$ cat config.mk
export PLATFORM = ihp-sg13g2
export DESIGN_NAME = csr_trap_ctrl_flat
export DESIGN_NICKNAME = d
export VERILOG_FILES = /design/src/rtl/csr_trap_ctrl_if.sv /design/src/rtl/csr_trap_ctrl.sv /design/src/flat_wrapper.sv
export SDC_FILE = /design/constraint.sdc
export NUM_CORES = 1
export LEC_CHECK = 0
export BUFFER_PORTS_ARGS = -buffer_cell sg13g2_buf_2
export CELL_PAD_IN_SITES_DETAIL_PLACEMENT = 1
export CELL_PAD_IN_SITES_GLOBAL_PLACEMENT = 1
export CORE_UTILIZATION = 41
export CTS_CLUSTER_DIAMETER = 120
export DETAILED_ROUTE_END_ITERATION = 10
export GPL_ROUTABILITY_DRIVEN = 0
export MAX_ROUTING_LAYER = Metal4
export PLACE_DENSITY_LB_ADDON = 0.2
export SLEW_MARGIN = 20
export SYNTH_ARGS = -nofsm -noshare
export SYNTH_HDL_FRONTEND = slang
export SYNTH_SLANG_ARGS = --single-unit
$ cat constraint.sdc
create_clock -name clk_i -period 2.4 [get_ports clk_i]
set_input_delay 0.12 -clock clk_i [delete_from_list [all_inputs] [get_ports clk_i]]
set_output_delay 0.12 -clock clk_i [all_outputs]
set_load 0.01 [all_outputs]
$ cat src/rtl/csr_trap_ctrl_if.sv
// Bus between the execute stage / CSR file side and the trap sequencer.
interface csr_trap_ctrl_if #(
  parameter int DW    = 32,
  parameter int ADDRW = 12
) ();
  logic             ext_irq_i;
  logic             timer_irq_i;
  logic [DW-1:0]    pc_i;
  logic             mret_i;
  logic             pipe_csr_we_i;
  logic [ADDRW-1:0] pipe_csr_addr_i;
  logic [DW-1:0]    pipe_csr_wdata_i;
  logic [DW-1:0]    mstatus_i;
  logic [DW-1:0]    mie_i;
  logic [DW-1:0]    mtvec_i;
  logic [DW-1:0]    mepc_i;
  logic             csr_we_o;
  logic [ADDRW-1:0] csr_addr_o;
  logic [DW-1:0]    csr_wdata_o;
  logic             csr_intr_flag_o;
  logic             stall_o;
  logic             flush_o;
  logic             redirect_o;
  logic [DW-1:0]    redirect_pc_o;

  // Environment side: pipeline, CSR file and interrupt sources.
  modport master (
    output ext_irq_i, timer_irq_i, pc_i, mret_i,
           pipe_csr_we_i, pipe_csr_addr_i, pipe_csr_wdata_i,
           mstatus_i, mie_i, mtvec_i, mepc_i,
    input  csr_we_o, csr_addr_o, csr_wdata_o, csr_intr_flag_o,
           stall_o, flush_o, redirect_o, redirect_pc_o
  );

  // Sequencer side.
  modport slave (
    input  ext_irq_i, timer_irq_i, pc_i, mret_i,
           pipe_csr_we_i, pipe_csr_addr_i, pipe_csr_wdata_i,
           mstatus_i, mie_i, mtvec_i, mepc_i,
    output csr_we_o, csr_addr_o, csr_wdata_o, csr_intr_flag_o,
           stall_o, flush_o, redirect_o, redirect_pc_o
  );
endinterface

$ cat src/rtl/csr_trap_ctrl.sv
// Machine-mode trap entry / mret sequencer owning the CSR file write port.
module csr_trap_ctrl #(
  parameter int DW    = 32,
  parameter int ADDRW = 12
) (
  input logic           clk_i,
  input logic           rst_i,
  csr_trap_ctrl_if.slave bus
);
  typedef enum logic [2:0] {
    IDLE, EPC, CAUSE, STATUS, JUMP, MRET_ST, MRET_JMP
  } state_t;

  localparam logic [ADDRW-1:0] A_MSTATUS = ADDRW'(12'h300);
  localparam logic [ADDRW-1:0] A_MEPC    = ADDRW'(12'h341);
  localparam logic [ADDRW-1:0] A_MCAUSE  = ADDRW'(12'h342);
  localparam logic [DW-1:0]    C_EXT     = DW'(32'h8000_000B);
  localparam logic [DW-1:0]    C_TIMER   = DW'(32'h8000_0007);

  state_t           state;
  logic [DW-1:0]    epc_q, st_q, cause_q;
  logic             pipe_we_d;
  logic             seq_we;
  logic [ADDRW-1:0] seq_addr;
  logic [DW-1:0]    seq_wdata;
  logic             intr_flag, stall, flush, redirect;
  logic [DW-1:0]    redirect_pc;

  logic ext_en, tmr_en, take;

  // Entry mstatus: MPIE <= MIE, MIE <= 0.
  function automatic logic [DW-1:0] st_entry(input logic [DW-1:0] s);
    logic [DW-1:0] r;
    r = s;
    r[7] = s[3];
    r[3] = 1'b0;
    return r;
  endfunction

  // mret mstatus: MIE <= MPIE, MPIE <= 1.
  function automatic logic [DW-1:0] st_mret(input logic [DW-1:0] s);
    logic [DW-1:0] r;
    r = s;
    r[3] = s[7];
    r[7] = 1'b1;
    return r;
  endfunction

  // Handler target; only mode 1 is vectored, modes 2/3 fall back to direct.
  function automatic logic [DW-1:0] trap_target(input logic [DW-1:0] tv,
                                                 input logic [DW-1:0] c);
    logic [DW-1:0] base;
    base = {tv[DW-1:2], 2'b00};
    if (tv[1:0] == 2'b01) return base + DW'({c[3:0], 2'b00});
    return base;
  endfunction

  // Hold off the take for a cycle after any pipeline CSR write so the
  // CSR file's parallel mstatus/mie reads reflect that write.
  always_comb begin
    ext_en = bus.ext_irq_i & bus.mie_i[11];
    tmr_en = bus.timer_irq_i & bus.mie_i[7];
    take   = (ext_en | tmr_en) & bus.mstatus_i[3] & ~bus.pipe_csr_we_i & ~pipe_we_d;
  end

  // Sequencer FSM with registered write-port and pipeline-control outputs.
  always_ff @(posedge clk_i) begin
    if (rst_i) begin
      state       <= IDLE;
      epc_q       <= '0;
      st_q        <= '0;
      cause_q     <= '0;
      pipe_we_d   <= 1'b0;
      seq_we      <= 1'b0;
      seq_addr    <= '0;
      seq_wdata   <= '0;
      intr_flag   <= 1'b0;
      stall       <= 1'b0;
      flush       <= 1'b0;
      redirect    <= 1'b0;
      redirect_pc <= '0;
    end else begin
      pipe_we_d <= bus.pipe_csr_we_i;
      case (state)
        IDLE: begin
          seq_we    <= 1'b0;
          intr_flag <= 1'b0;
          flush     <= 1'b0;
          redirect  <= 1'b0;
          stall     <= 1'b0;
          if (take) begin
            // Any mret in execute is flushed and re-executes after the handler.
            epc_q     <= bus.pc_i;
            st_q      <= bus.mstatus_i;
            cause_q   <= ext_en ? C_EXT : C_TIMER;
            state     <= EPC;
            seq_we    <= 1'b1;
            seq_addr  <= A_MEPC;
            seq_wdata <= bus.pc_i;
            intr_flag <= 1'b1;
            stall     <= 1'b1;
          end else if (bus.mret_i) begin
            st_q      <= bus.mstatus_i;
            state     <= MRET_ST;
            seq_we    <= 1'b1;
            seq_addr  <= A_MSTATUS;
            seq_wdata <= st_mret(bus.mstatus_i);
            stall     <= 1'b1;
          end
        end
        EPC: begin
          state     <= CAUSE;
          seq_addr  <= A_MCAUSE;
          seq_wdata <= cause_q;
          intr_flag <= 1'b0;
        end
        CAUSE: begin
          state     <= STATUS;
          seq_addr  <= A_MSTATUS;
          seq_wdata <= st_entry(st_q);
        end
        STATUS: begin
          state       <= JUMP;
          seq_we      <= 1'b0;
          redirect    <= 1'b1;
          flush       <= 1'b1;
          redirect_pc <= trap_target(bus.mtvec_i, cause_q);
        end
        MRET_ST: begin
          state       <= MRET_JMP;
          seq_we      <= 1'b0;
          redirect    <= 1'b1;
          flush       <= 1'b1;
          redirect_pc <= bus.mepc_i;
        end
        default: begin // JUMP, MRET_JMP
          state       <= IDLE;
          redirect    <= 1'b0;
          flush       <= 1'b0;
          stall       <= 1'b0;
          redirect_pc <= '0;
        end
      endcase
    end
  end

  // In IDLE the pipeline owns the write port; otherwise the sequence does.
  always_comb begin
    bus.csr_we_o        = (state == IDLE) ? bus.pipe_csr_we_i    : seq_we;
    bus.csr_addr_o      = (state == IDLE) ? bus.pipe_csr_addr_i  : seq_addr;
    bus.csr_wdata_o     = (state == IDLE) ? bus.pipe_csr_wdata_i : seq_wdata;
    bus.csr_intr_flag_o = intr_flag;
    bus.stall_o         = stall;
    bus.flush_o         = flush;
    bus.redirect_o      = redirect;
    bus.redirect_pc_o   = redirect_pc;
  end
endmodule

$ cat src/flat_wrapper.sv
// flat-port wrapper written by rule: the top's interface ports become plain ports
module csr_trap_ctrl_flat 
#(
  parameter int DW    = 32,
  parameter int ADDRW = 12
)
  (clk_i, rst_i, bus_ext_irq_i, bus_timer_irq_i, bus_pc_i, bus_mret_i, bus_pipe_csr_we_i, bus_pipe_csr_addr_i, bus_pipe_csr_wdata_i, bus_mstatus_i, bus_mie_i, bus_mtvec_i, bus_mepc_i, bus_csr_we_o, bus_csr_addr_o, bus_csr_wdata_o, bus_csr_intr_flag_o, bus_stall_o, bus_flush_o, bus_redirect_o, bus_redirect_pc_o);
  csr_trap_ctrl_if #(.DW(DW), .ADDRW(ADDRW)) bus_i ();
  input logic clk_i;
  input logic rst_i;
  input wire logic [$bits(bus_i.ext_irq_i)-1:0] bus_ext_irq_i;
  input wire logic [$bits(bus_i.timer_irq_i)-1:0] bus_timer_irq_i;
  input wire logic [$bits(bus_i.pc_i)-1:0] bus_pc_i;
  input wire logic [$bits(bus_i.mret_i)-1:0] bus_mret_i;
  input wire logic [$bits(bus_i.pipe_csr_we_i)-1:0] bus_pipe_csr_we_i;
  input wire logic [$bits(bus_i.pipe_csr_addr_i)-1:0] bus_pipe_csr_addr_i;
  input wire logic [$bits(bus_i.pipe_csr_wdata_i)-1:0] bus_pipe_csr_wdata_i;
  input wire logic [$bits(bus_i.mstatus_i)-1:0] bus_mstatus_i;
  input wire logic [$bits(bus_i.mie_i)-1:0] bus_mie_i;
  input wire logic [$bits(bus_i.mtvec_i)-1:0] bus_mtvec_i;
  input wire logic [$bits(bus_i.mepc_i)-1:0] bus_mepc_i;
  output wire logic [$bits(bus_i.csr_we_o)-1:0] bus_csr_we_o;
  output wire logic [$bits(bus_i.csr_addr_o)-1:0] bus_csr_addr_o;
  output wire logic [$bits(bus_i.csr_wdata_o)-1:0] bus_csr_wdata_o;
  output wire logic [$bits(bus_i.csr_intr_flag_o)-1:0] bus_csr_intr_flag_o;
  output wire logic [$bits(bus_i.stall_o)-1:0] bus_stall_o;
  output wire logic [$bits(bus_i.flush_o)-1:0] bus_flush_o;
  output wire logic [$bits(bus_i.redirect_o)-1:0] bus_redirect_o;
  output wire logic [$bits(bus_i.redirect_pc_o)-1:0] bus_redirect_pc_o;
  assign bus_i.ext_irq_i = bus_ext_irq_i;
  assign bus_i.timer_irq_i = bus_timer_irq_i;
  assign bus_i.pc_i = bus_pc_i;
  assign bus_i.mret_i = bus_mret_i;
  assign bus_i.pipe_csr_we_i = bus_pipe_csr_we_i;
  assign bus_i.pipe_csr_addr_i = bus_pipe_csr_addr_i;
  assign bus_i.pipe_csr_wdata_i = bus_pipe_csr_wdata_i;
  assign bus_i.mstatus_i = bus_mstatus_i;
  assign bus_i.mie_i = bus_mie_i;
  assign bus_i.mtvec_i = bus_mtvec_i;
  assign bus_i.mepc_i = bus_mepc_i;
  assign bus_csr_we_o = bus_i.csr_we_o;
  assign bus_csr_addr_o = bus_i.csr_addr_o;
  assign bus_csr_wdata_o = bus_i.csr_wdata_o;
  assign bus_csr_intr_flag_o = bus_i.csr_intr_flag_o;
  assign bus_stall_o = bus_i.stall_o;
  assign bus_flush_o = bus_i.flush_o;
  assign bus_redirect_o = bus_i.redirect_o;
  assign bus_redirect_pc_o = bus_i.redirect_pc_o;
  csr_trap_ctrl #(.DW(DW), .ADDRW(ADDRW)) u_core (.clk_i(clk_i), .rst_i(rst_i), .bus(bus_i));
endmodule
==> results.yml, run 1 <==
yosys:
  ys_top_cells_by_area: "dfrbpq_1 (47%), mux2_1 (10%), a21oi_1 (6.5%), nand2_1 (5.8%), o21ai_1 (5.2%)"
  synth_top_area_share_pct: 46.8
  synth.most_common_cell: "dfrbpq_1"
  synth_comb_area_leader: "compound AO/OA/AOI/OAI gates"
  synth_compound_area_share_pct: 18.7
  yosys.area.top_type: "dfrbpq_1"
  netlist_area_sq_um: 11500
  synth-simple-area-share_pct: 14.9
  synth_area_per_cell_sq_um: 16.2
  synthXorXnorAreaFrac_pct: 3.91
  ys.flop_type: "dfrbpq_1"
  synth-seq-cells: 110
  synthTopCellsByCount: "dfrbpq_1 (110), nand2_1 (92), a21oi_1 (83)"
  ys_seq_area_share_pct: 46.8
  ys_warn_count: 1
  synth_mux_area_share_pct: 10.4
  synth_cells: 712
  synth_cell_type_count: 29
floorplanning:
  initial_utilization_pct: 42.4
  pin_count: 291
  core_sq_um: 27200
  die_h_um: 203
  num_rows: 43
  die_w_um: 203
  taps: 0
  die_area_sq_um: 41100
route:
  wl_metal3_mm: 14.0
  wl_metal2_mm: 18.2
  ant_nets: 0
  firstDrtPassIters: 4
  metal4_length_um: 373
  finalWirelength_mm: 32.5
  vias: 6304
  drc: 0
  vias_per_cell: 5.48
  drtIter0Drc: 373
  wire_per_inst_um: 28.3
finish:
  drive_gt1_share_pct: 24.5
  fin_nets: 1361
  final_cells: 1151
  nFillCells: 1844
  syn_to_final_growth_pct: 39.8
  design_area_sq_um: 16100
  antennaDiodeCount: 0
critical_path:
  crit_top_cell: "buf_1"
  slowest_stage: "dlygate4sd3_1"
  worstPathCellList: "dlygate4sd3_1, buf_2, inv_1, nor4_2, buf_1, buf_1, buf_1, mux2_1, a22oi_1, a21oi_1"
  cp_data_required_time_ns: 2.58
  worstPathArrival_ns: 2.15
  worst_setup_path_end_kind: "register"
  r2r_setup_slack_ns: 0.56
  r2r-start: "u_core.cause_q[2]"
  r2r-end: "u_core.bus.redirect_pc_o[17]"
  reg2regPathDepth: 7
  worst-path-max-fanout: 8
  cpPeakStageDelay_ns: 0.36
  critPathKind: "primary input to register"
  cp-start-kind: "primary input"
clocking:
  cts_sinks: 110
  cts-root-buf: "buf_8"
  cts_buffer_depth: 2
  cts.htree.levels: 4
  postCtsSetupBuffers: 0
  cts_tree: "done"
  clk_latency_ns: 0.30
  cts_buffers: 17
  cts.clk_slew.worst_paths_ns: 0.03
flow_run:
  max-cap-violations: 0
timing:
  relSlewSlack_pct: 81.6
  fin_skew_ns: 0.00511
  slew_viol_final: 0
  finalSetupTns_ns: 0
  hold_viol: 0
  layout_worst_path_cycle_share_pct: 82.2
  drv_fanout: 1
  setup_viol: 0
  worst_pin_slew_ns: 0.461
  period_needed_ns: 1.97
  timing.fmax_ghz: 0.507
  rsz0062_at_grt: "false"
grt:
  grt_max_degree: 17
  grt_antenna_before_repair: 0
  first_global_vias: 6935
  grt.total_usage_pct: 14.5
  grt_overflow: 0
  grt_pass1_wl_mm: 49.1
hold_path:
  holdPathEnd: "u_core.st_q[23]"
  hp-class: "primary input to register"
  hp-start: "bus_mstatus_i[23]"
  min_path_cells: 3
power:
  power.density_nw_per_um2: 352
  leakage_nw: 679
  peakVddDrop_mv: 2.80
placed_design:
  dp_cells: 1094
  hpwl_mm: 26.7
  post_dp_cell_area_sq_um: 14700
  portBuffers: 260
status:
  status: "complete, but fails checks"
  failed_checks: "fanout limit"
==> state kept, by name, indices dropped and copies added (netlist names) <==
signal                      count
u_core.bus.redirect_pc_o       32
u_core.seq_wdata               32
u_core.st_q                    31
u_core.seq_addr                 4
u_core.cause_q                  3
u_core.state                    3
u_core.bus.csr_intr_flag_o      1
u_core.bus.flush_o              1
u_core.bus.stall_o              1
u_core.pipe_we_d                1
u_core.seq_we                   1
==> through the flow <==
| stage | worst slack, ns | util [%] | power [mW] | hold WS (ns) |
|---|---|---|---|---|
| after CTS | 0.416 | 59.2 | 5.70 | 0.000469 |
| final | 0.427 | 59.3 | 5.66 | 0.0195 |
| after detailed placement | 0.430 | 54.3 | 4.13 | 0.292 |
| after floorplan | 1.16 | - | 3.60 | 0.210 |
| after global placement | 0.478 | 54.3 | 4.09 | 0.286 |
| after global routing | 0.305 | 59.3 | 5.91 | 0.00349 |
==> layout make-up <==
class                           count  area, sq um  area share [%]
Inverter                           19          103           0.642
Clock buffer                       17          749            4.65
Timing Repair Buffer              375         3540            22.0
Sequential cell                   110         5390            33.4
Multi-Input combinational cell    518         5520            34.2
Tie cell                          110          798            4.96
Clock inverter                      2         10.9          0.0676
==> cell families after synthesis <==
family,after synthesis
and+or+nand+nor,204
muxes,66
AOI/OAI and AO/OA,217
xor gates and xnor gates,31
buffers and inverters,83
DFF,110
other,1
==> layer usage <==
metal	track usage (%)	vias up	share of wire (%)
Metal1	-	3382	-
Metal2	26.8	2852	56
Metal3	16.1	70	43
Metal4	0	0	1.1
Metal5	-	-	0
==> cell usage in the layout (no fill, tap or decap), types with 21 or more instances in the layout <==
master,synthesis,routed
a22oi_1,49,49
dfrbpq_1,110,110
nand2_1,92,92
tiehi,1,110
xnor2_1,23,23
buf_1,49,75
a21oi_1,83,83
dlygate4sd3_1,0,38
buf_2,13,262
nor2_1,28,28
o21ai_1,66,66
mux2_1,66,66
inv_1,19,21
==> report_power, final <==
group | internal (mW) | switching [mW]
Combinational | 0.586 | 0.674
Sequential | 2.80 | 0.0857
Clock | 1.00 | 0.520
==> worst max path at each step <==
stage          cells after the start  slack, ns        startpoint                      endpoint
2_1_floorplan                      7       1.16   bus_mtvec_i[12]  u_core.bus.redirect_pc_o[26]
3_3_place_gp                       9       0.48     bus_ext_irq_i          u_core.seq_wdata[27]
3_5_place_dp                       9       0.43     bus_ext_irq_i          u_core.seq_wdata[13]
4_1_cts                           10       0.42  bus_mstatus_i[3]          u_core.seq_wdata[22]
5_1_grt                           10       0.30  bus_mstatus_i[3]          u_core.seq_wdata[22]
6_report                          10       0.43  bus_mstatus_i[3]          u_core.seq_wdata[13]
==> repair_timing <==
action                    CTS  global route
hold endpoints to repair   34             3
hold buffers               35             3
gates resized for setup     0             0
==> worst max-delay path: cells and delay by family <==
family                 cells  cell delay [ns]
buffers and inverters      6             1.27
AND/OR/NAND/NOR            1             0.36
multiplexers               1             0.22
AO/OA/AOI/OAI              2             0.18
Power figures use the tool's default switching activity.
==> run 2, diff against run 1 <==
--- a/config.mk
+++ b/config.mk
@@ -8,7 +8,7 @@
 export BUFFER_PORTS_ARGS = -buffer_cell sg13g2_buf_2
 export CELL_PAD_IN_SITES_DETAIL_PLACEMENT = 1
 export CELL_PAD_IN_SITES_GLOBAL_PLACEMENT = 1
-export CORE_UTILIZATION = 41
+export CORE_UTILIZATION = 38
 export CTS_CLUSTER_DIAMETER = 120
 export DETAILED_ROUTE_END_ITERATION = 10
 export GPL_ROUTABILITY_DRIVEN = 0
==> constraint.sdc (replaced) <==
create_clock -name clk_i -period 1.95 [get_ports clk_i]
set_input_delay 0.0975 -clock clk_i [delete_from_list [all_inputs] [get_ports clk_i]]
set_output_delay 0.0975 -clock clk_i [all_outputs]
set_load 0.01 [all_outputs]
==> run 2 against run 1 <==
  * The flow still finishes with violations (fanout limit)
  * Sequential share of layout area decreased by 0.38 points
  * Worst setup slack got worse by 0.23 ns
  * Design area rose by 1.1%
  * Via count grew 0.84%
  * Die area is 6.5% higher
  * Sequential power is 23% higher
  * Clock skew shrank 0.0014 ns
  * Worst hold slack got worse by 0.014 ns
  * Critical path depth decreased by 4
  * Flip-flop and latch count unchanged
  * Combinational power increased by 26%
  * First-iteration DRC count is 31% lower
  * Largest power group unchanged
==> results.yml, run 2 (synthesized netlist as in run 1, its figures left out) <==
clocking:
  cts_buffer_depth: 2
  cts.htree.levels: 4
  clk_latency_ns: 0.30
  cts_tree: "done"
  cts_sinks: 110
  cts.clk_slew.worst_paths_ns: 0.03
  cts-root-buf: "buf_8"
  cts_buffers: 17
timing:
  timing.fmax_ghz: 0.570
  hold_ws_ns: 0.00523
  fin_skew_ns: 0.00373
  setup_viol: 0
  layout_worst_path_cycle_share_pct: 89.9
  rsz0062_at_grt: "false"
  slew_viol_final: 0
  drv_fanout: 1
  period_needed_ns: 1.75
  relSlewSlack_pct: 82.3
  worst_pin_slew_ns: 0.443
  finalSetupTns_ns: 0
  hold_viol: 0
grt:
  grt.metal2_usage_pct: 25.0
  grt_overflow: 0
  grt.total_usage_pct: 13.8
  metal4_usage_pct: 0.181
  busiest_layer: "Metal2"
  first_global_vias: 7098
  grt_antenna_before_repair: 0
  grt_pass1_wl_mm: 50.0
  grtUsagemetal3_pct: 15.7
  grt_max_degree: 17
status:
  failed_checks: "fanout limit"
  status: "complete, but fails checks"
finish:
  seqCellArea_sq_um: 5390
  syn_to_final_growth_pct: 41.5
  antennaDiodeCount: 0
  multiInputGateArea_sq_um: 5520
  nFillCells: 2080
  layout_commonest_cell: "buf_2"
  design_area_sq_um: 16300
  fin_nets: 1377
  final_cell_mix: "buf_2 (266), dfrbpq_1 (110), tiehi (110)"
  drive_gt1_share_pct: 24.6
critical_path:
  worstPathArrival_ns: 1.66
  worst-path-max-fanout: 8
  cp-start-kind: "register"
  cp_data_required_time_ns: 1.85
  worst_setup_path_end_kind: "output pin"
  critPathKind: "register to output pin"
floorplanning:
  die_w_um: 209
  initial_utilization_pct: 39.0
  die_h_um: 209
  pin_count: 291
  die_area_sq_um: 43700
  taps: 0
  core_sq_um: 29600
  num_rows: 45
power:
  switching_share_pct: 22.7
  power_frac_seq_pct: 50.5
  internal_power_mw: 5.42
  leakage_nw: 810
  clock_power_share_pct: 26.8
  peakVddDrop_mv: 10.7
  power.density_nw_per_um2: 431
  p_switching_mw: 1.60
  comb_power_share_pct: 22.6
route:
  wl_metal2_mm: 18.0
  wl_metal3_mm: 14.5
  vias: 6357
  vias_per_cell: 5.45
  firstDrtPassIters: 4
  drtIter0Drc: 257
  ant_nets: 0
  wire_per_inst_um: 28.4
  metal4_length_um: 647
  drc: 0
  finalWirelength_mm: 33.1
placed_design:
  portBuffers: 260
  post_dp_cell_area_sq_um: 14800
  hpwl_mm: 27.0
flow_run:
  max-cap-violations: 0
hold_path:
  hp-class: "primary input to register"
-- run 2: cell count changes in the layout (fill, tap and decap cells not counted) --
| cell | previous run | this run |
|---|---|---|
| buf_1 | 75 | 81 |
| buf_8 | 1 | 2 |
| dlygate4sd3_1 | 38 | 43 |
| buf_2 | 262 | 266 |
-- run 2: worst max-delay path, stage by stage (launching register included) --
cell      delay, ns
dfrbpq_1       0.23
buf_1          0.14
nor3_1         0.23
buf_2          0.21
buf_1          0.24
mux2_1         0.21
buf_2          0.09
-- run 2: repair_timing --
action                     CTS  global route
hold buffers                43             0
hold endpoints to repair    43             0
gates resized for setup      0             2
setup endpoints to repair    0             9
setup buffers                0             0
-- run 2: power by group through the flow --
stage	clock network [mW]	logic (mW)	registers, mW
2_1_floorplan	0	0.890	3.55
3_3_place_gp	0	1.50	3.57
3_5_place_dp	0	1.53	3.58
4_1_cts	1.92	1.59	3.55
5_1_grt	2.00	1.76	3.57
6_report	1.88	1.59	3.55
-- run 2: path summary, 6_finish.rpt --
| check | endpoint | slack, ns | from | depth (start not counted) |
|---|---|---|---|---|
| max | bus_csr_wdata_o[7] | 0.20 | u_core.state[2] | 6 |
| min | u_core.st_q[30] | 0.005 | bus_mstatus_i[30] | 3 |
| max reg2reg | u_core.bus.redirect_pc_o[23] | 0.38 | u_core.cause_q[3] | 7 |
| min reg2reg | u_core.st_q[23] | 0.30 | u_core.st_q[23] | 2 |
-- run 2: metal layers --
metal   part of all wire, %  up-vias
Metal1                    -     3407
Metal2                   54     2871
Metal3                   44       79
Metal4                  2.0        0
Metal5                    0        -
-- run 2: layout make-up --
type | count | share of cell area (%)
inverter | 19 | 0.635
timing repair buffer | 391 | 22.9
clock inverter | 2 | 0.0668
sequential | 110 | 33.1
multi-input combinational | 518 | 33.9
tie | 110 | 4.90
clock buffer | 17 | 4.60
-- run 2: stage by stage --
step	setup WS (ns)	util [%]	power, mW	cells
4_1_cts	0.107	55.1	7.06	1167
3_5_place_dp	0.366	50.2	5.11	1105
3_3_place_gp	0.377	50.2	5.08	1105
6_report	0.196	55.1	7.02	1167
2_1_floorplan	0.736	-	4.44	821
5_1_grt	0.0222	55.1	7.32	1167
==> run 3, diff against run 2 <==
--- a/config.mk
+++ b/config.mk
@@ -8,8 +8,8 @@
 export BUFFER_PORTS_ARGS = -buffer_cell sg13g2_buf_2
 export CELL_PAD_IN_SITES_DETAIL_PLACEMENT = 1
 export CELL_PAD_IN_SITES_GLOBAL_PLACEMENT = 1
-export CORE_UTILIZATION = 38
-export CTS_CLUSTER_DIAMETER = 120
+export CORE_UTILIZATION = 30
+export CTS_CLUSTER_DIAMETER = 80
 export DETAILED_ROUTE_END_ITERATION = 10
 export GPL_ROUTABILITY_DRIVEN = 0
 export MAX_ROUTING_LAYER = Metal4
==> run 3 against run 2 <==
  * The run still ends with fanout limit unresolved
  * Clock skew is 0.0020 ns higher
  * Sequential share of layout area is 0.11 points lower
  * Utilization is 12 points lower
  * Global-route usage is 2.2 points lower
  * Flip-flop and latch count stayed put
  * Via count is 0.47% lower
  * Combinational power hardly changed
  * Non-clock buffer count is 3 higher
  * Worst hold slack better by 0.013 ns
  * Final cell count is 0.26% higher
  * Highest routed layer unchanged
==> results.yml, run 3 (synthesized netlist as in run 1, its figures left out) <==
finish:
  design_area_sq_um: 16300
  drive_gt1_share_pct: 24.9
  nFillCells: 2686
  antennaDiodeCount: 0
  syn_to_final_growth_pct: 41.9
  layout_commonest_cell: "buf_2"
  fin_nets: 1380
  final_cell_mix: "buf_2 (269), dfrbpq_1 (110), tiehi (110)"
  final_cells: 1170
critical_path:
  crit_family: "simple AND/OR/NAND/NOR gates"
  critPathKind: "register to register"
  slowest_stage: "nor2_1"
  worst-path-max-fanout: 8
  worstPathCellList: "buf_1, and2_1, nor2_1, nor2b_1, buf_1, buf_1, o21ai_1, a21oi_1"
  cpPeakStageDelay_ns: 0.25
  worstPathArrival_ns: 1.89
  crit_top_cell: "buf_1"
  cp_data_required_time_ns: 2.13
  cp_num_buf_inv: 3
  cp-start-kind: "register"
  worst_setup_path_end_kind: "register"
grt:
  metal4_usage_pct: 0
  grt.total_usage_pct: 11.6
  grt_overflow: 0
  grt_max_degree: 17
  grt_pass1_wl_mm: 51.0
  busiest_layer: "Metal2"
  grtUsagemetal3_pct: 13.8
  grt.metal2_usage_pct: 20.4
  first_global_vias: 7118
  grt_antenna_before_repair: 0
clocking:
  cts_sinks: 110
  postCtsSetupBuffers: 0
  cts_tree: "done"
  cts.htree.levels: 4
  cts_buffers: 17
  clk_latency_ns: 0.31
  cts-root-buf: "buf_8"
  cts_buffer_depth: 2
  cts.clk_slew.worst_paths_ns: 0.03
timing:
  rsz0062_at_grt: "false"
  timing.fmax_ghz: 0.585
  relSlewSlack_pct: 79.3
  hold_viol: 0
  layout_worst_path_cycle_share_pct: 87.6
  finalSetupTns_ns: 0
  period_needed_ns: 1.71
  fin_skew_ns: 0.00576
  slew_viol_final: 0
  drv_fanout: 1
  worst_pin_slew_ns: 0.519
  setup_viol: 0
  hold_ws_ns: 0.0181
placed_design:
  post_dp_cell_area_sq_um: 14800
  portBuffers: 260
  dp_cells: 1105
  hpwl_mm: 27.8
power:
  peakVddDrop_mv: 7.71
  switching_share_pct: 23.2
  internal_power_mw: 5.42
  clock_power_share_pct: 27.4
  p_switching_mw: 1.64
  comb_power_share_pct: 22.3
  power.density_nw_per_um2: 432
  power_frac_seq_pct: 50.3
  leakage_nw: 1330
floorplanning:
  taps: 0
  core_sq_um: 37700
  num_rows: 51
  die_h_um: 231
  die_w_um: 231
  die_area_sq_um: 53300
  pin_count: 291
  initial_utilization_pct: 30.6
route:
  drtIter0Drc: 238
  ant_nets: 0
  firstDrtPassIters: 4
  vias: 6327
  finalWirelength_mm: 34.0
  drc: 0
  vias_per_cell: 5.41
  wire_per_inst_um: 29.1
hold_path:
  hp-class: "primary input to register"
status:
  failed_checks: "fanout limit"
  status: "complete, but fails checks"
flow_run:
  max-cap-violations: 0
-- run 3: worst paths after layout --
check,start,depth (start not counted),end,slack (ns)
min,bus_mtvec_i[31],3,u_core.bus.redirect_pc_o[31],0.02
max reg2reg,u_core.state[1],8,u_core.seq_wdata[4],0.24
max,u_core.state[1],8,u_core.seq_wdata[4],0.24
min reg2reg,u_core.st_q[15],2,u_core.st_q[15],0.30
-- run 3: layout make-up --
cell class	instances	area [sq um]	area share, %
Multi-Input combinational cell	518	5520	33.8
Clock inverter	2	10.9	0.0666
Tie cell	110	798	4.88
Timing Repair Buffer	394	3770	23.1
Sequential cell	110	5390	33.0
Inverter	19	103	0.633
Clock buffer	17	749	4.58
-- run 3: timing repair --
item	4_1_cts	5_1_grt
endpoints found under the setup margin	0	34
endpoints found under the hold margin	46	0
resized for setup	0	1
hold buffers	46	0
-- run 3: per-stage QoR --
step	util (%)	setup WS, ns	power [mW]
6_report	43.4	0.242	7.06
5_1_grt	43.4	0.0266	7.39
4_1_cts	43.4	0.0738	7.13
3_5_place_dp	39.4	0.203	5.11
2_1_floorplan	-	0.736	4.44
3_3_place_gp	39.4	0.216	5.09
-- run 3: per-layer routing --
metal | share of wire [%] | vias to the layer above | wire length [um]
Metal1 | - | 3415 | -
Metal2 | 53 | 2874 | 18200
Metal3 | 46 | 38 | 15600
Metal4 | 0.57 | 0 | 193
Metal5 | 0 | - | 0
-- run 3: tightest hold or removal path: stages --
cell and delay [ns]:
buf_2 0.06, xnor2_1 0.08, o21ai_1 0.05
-- run 3: power groups by stage --
stage	registers (mW)	logic (mW)	clock network, mW
final	3.55	1.57	1.93
after global routing	3.58	1.76	2.06
after CTS	3.56	1.59	1.98
after detailed placement	3.59	1.53	0
after global placement	3.58	1.51	0
after floorplan	3.55	0.890	0
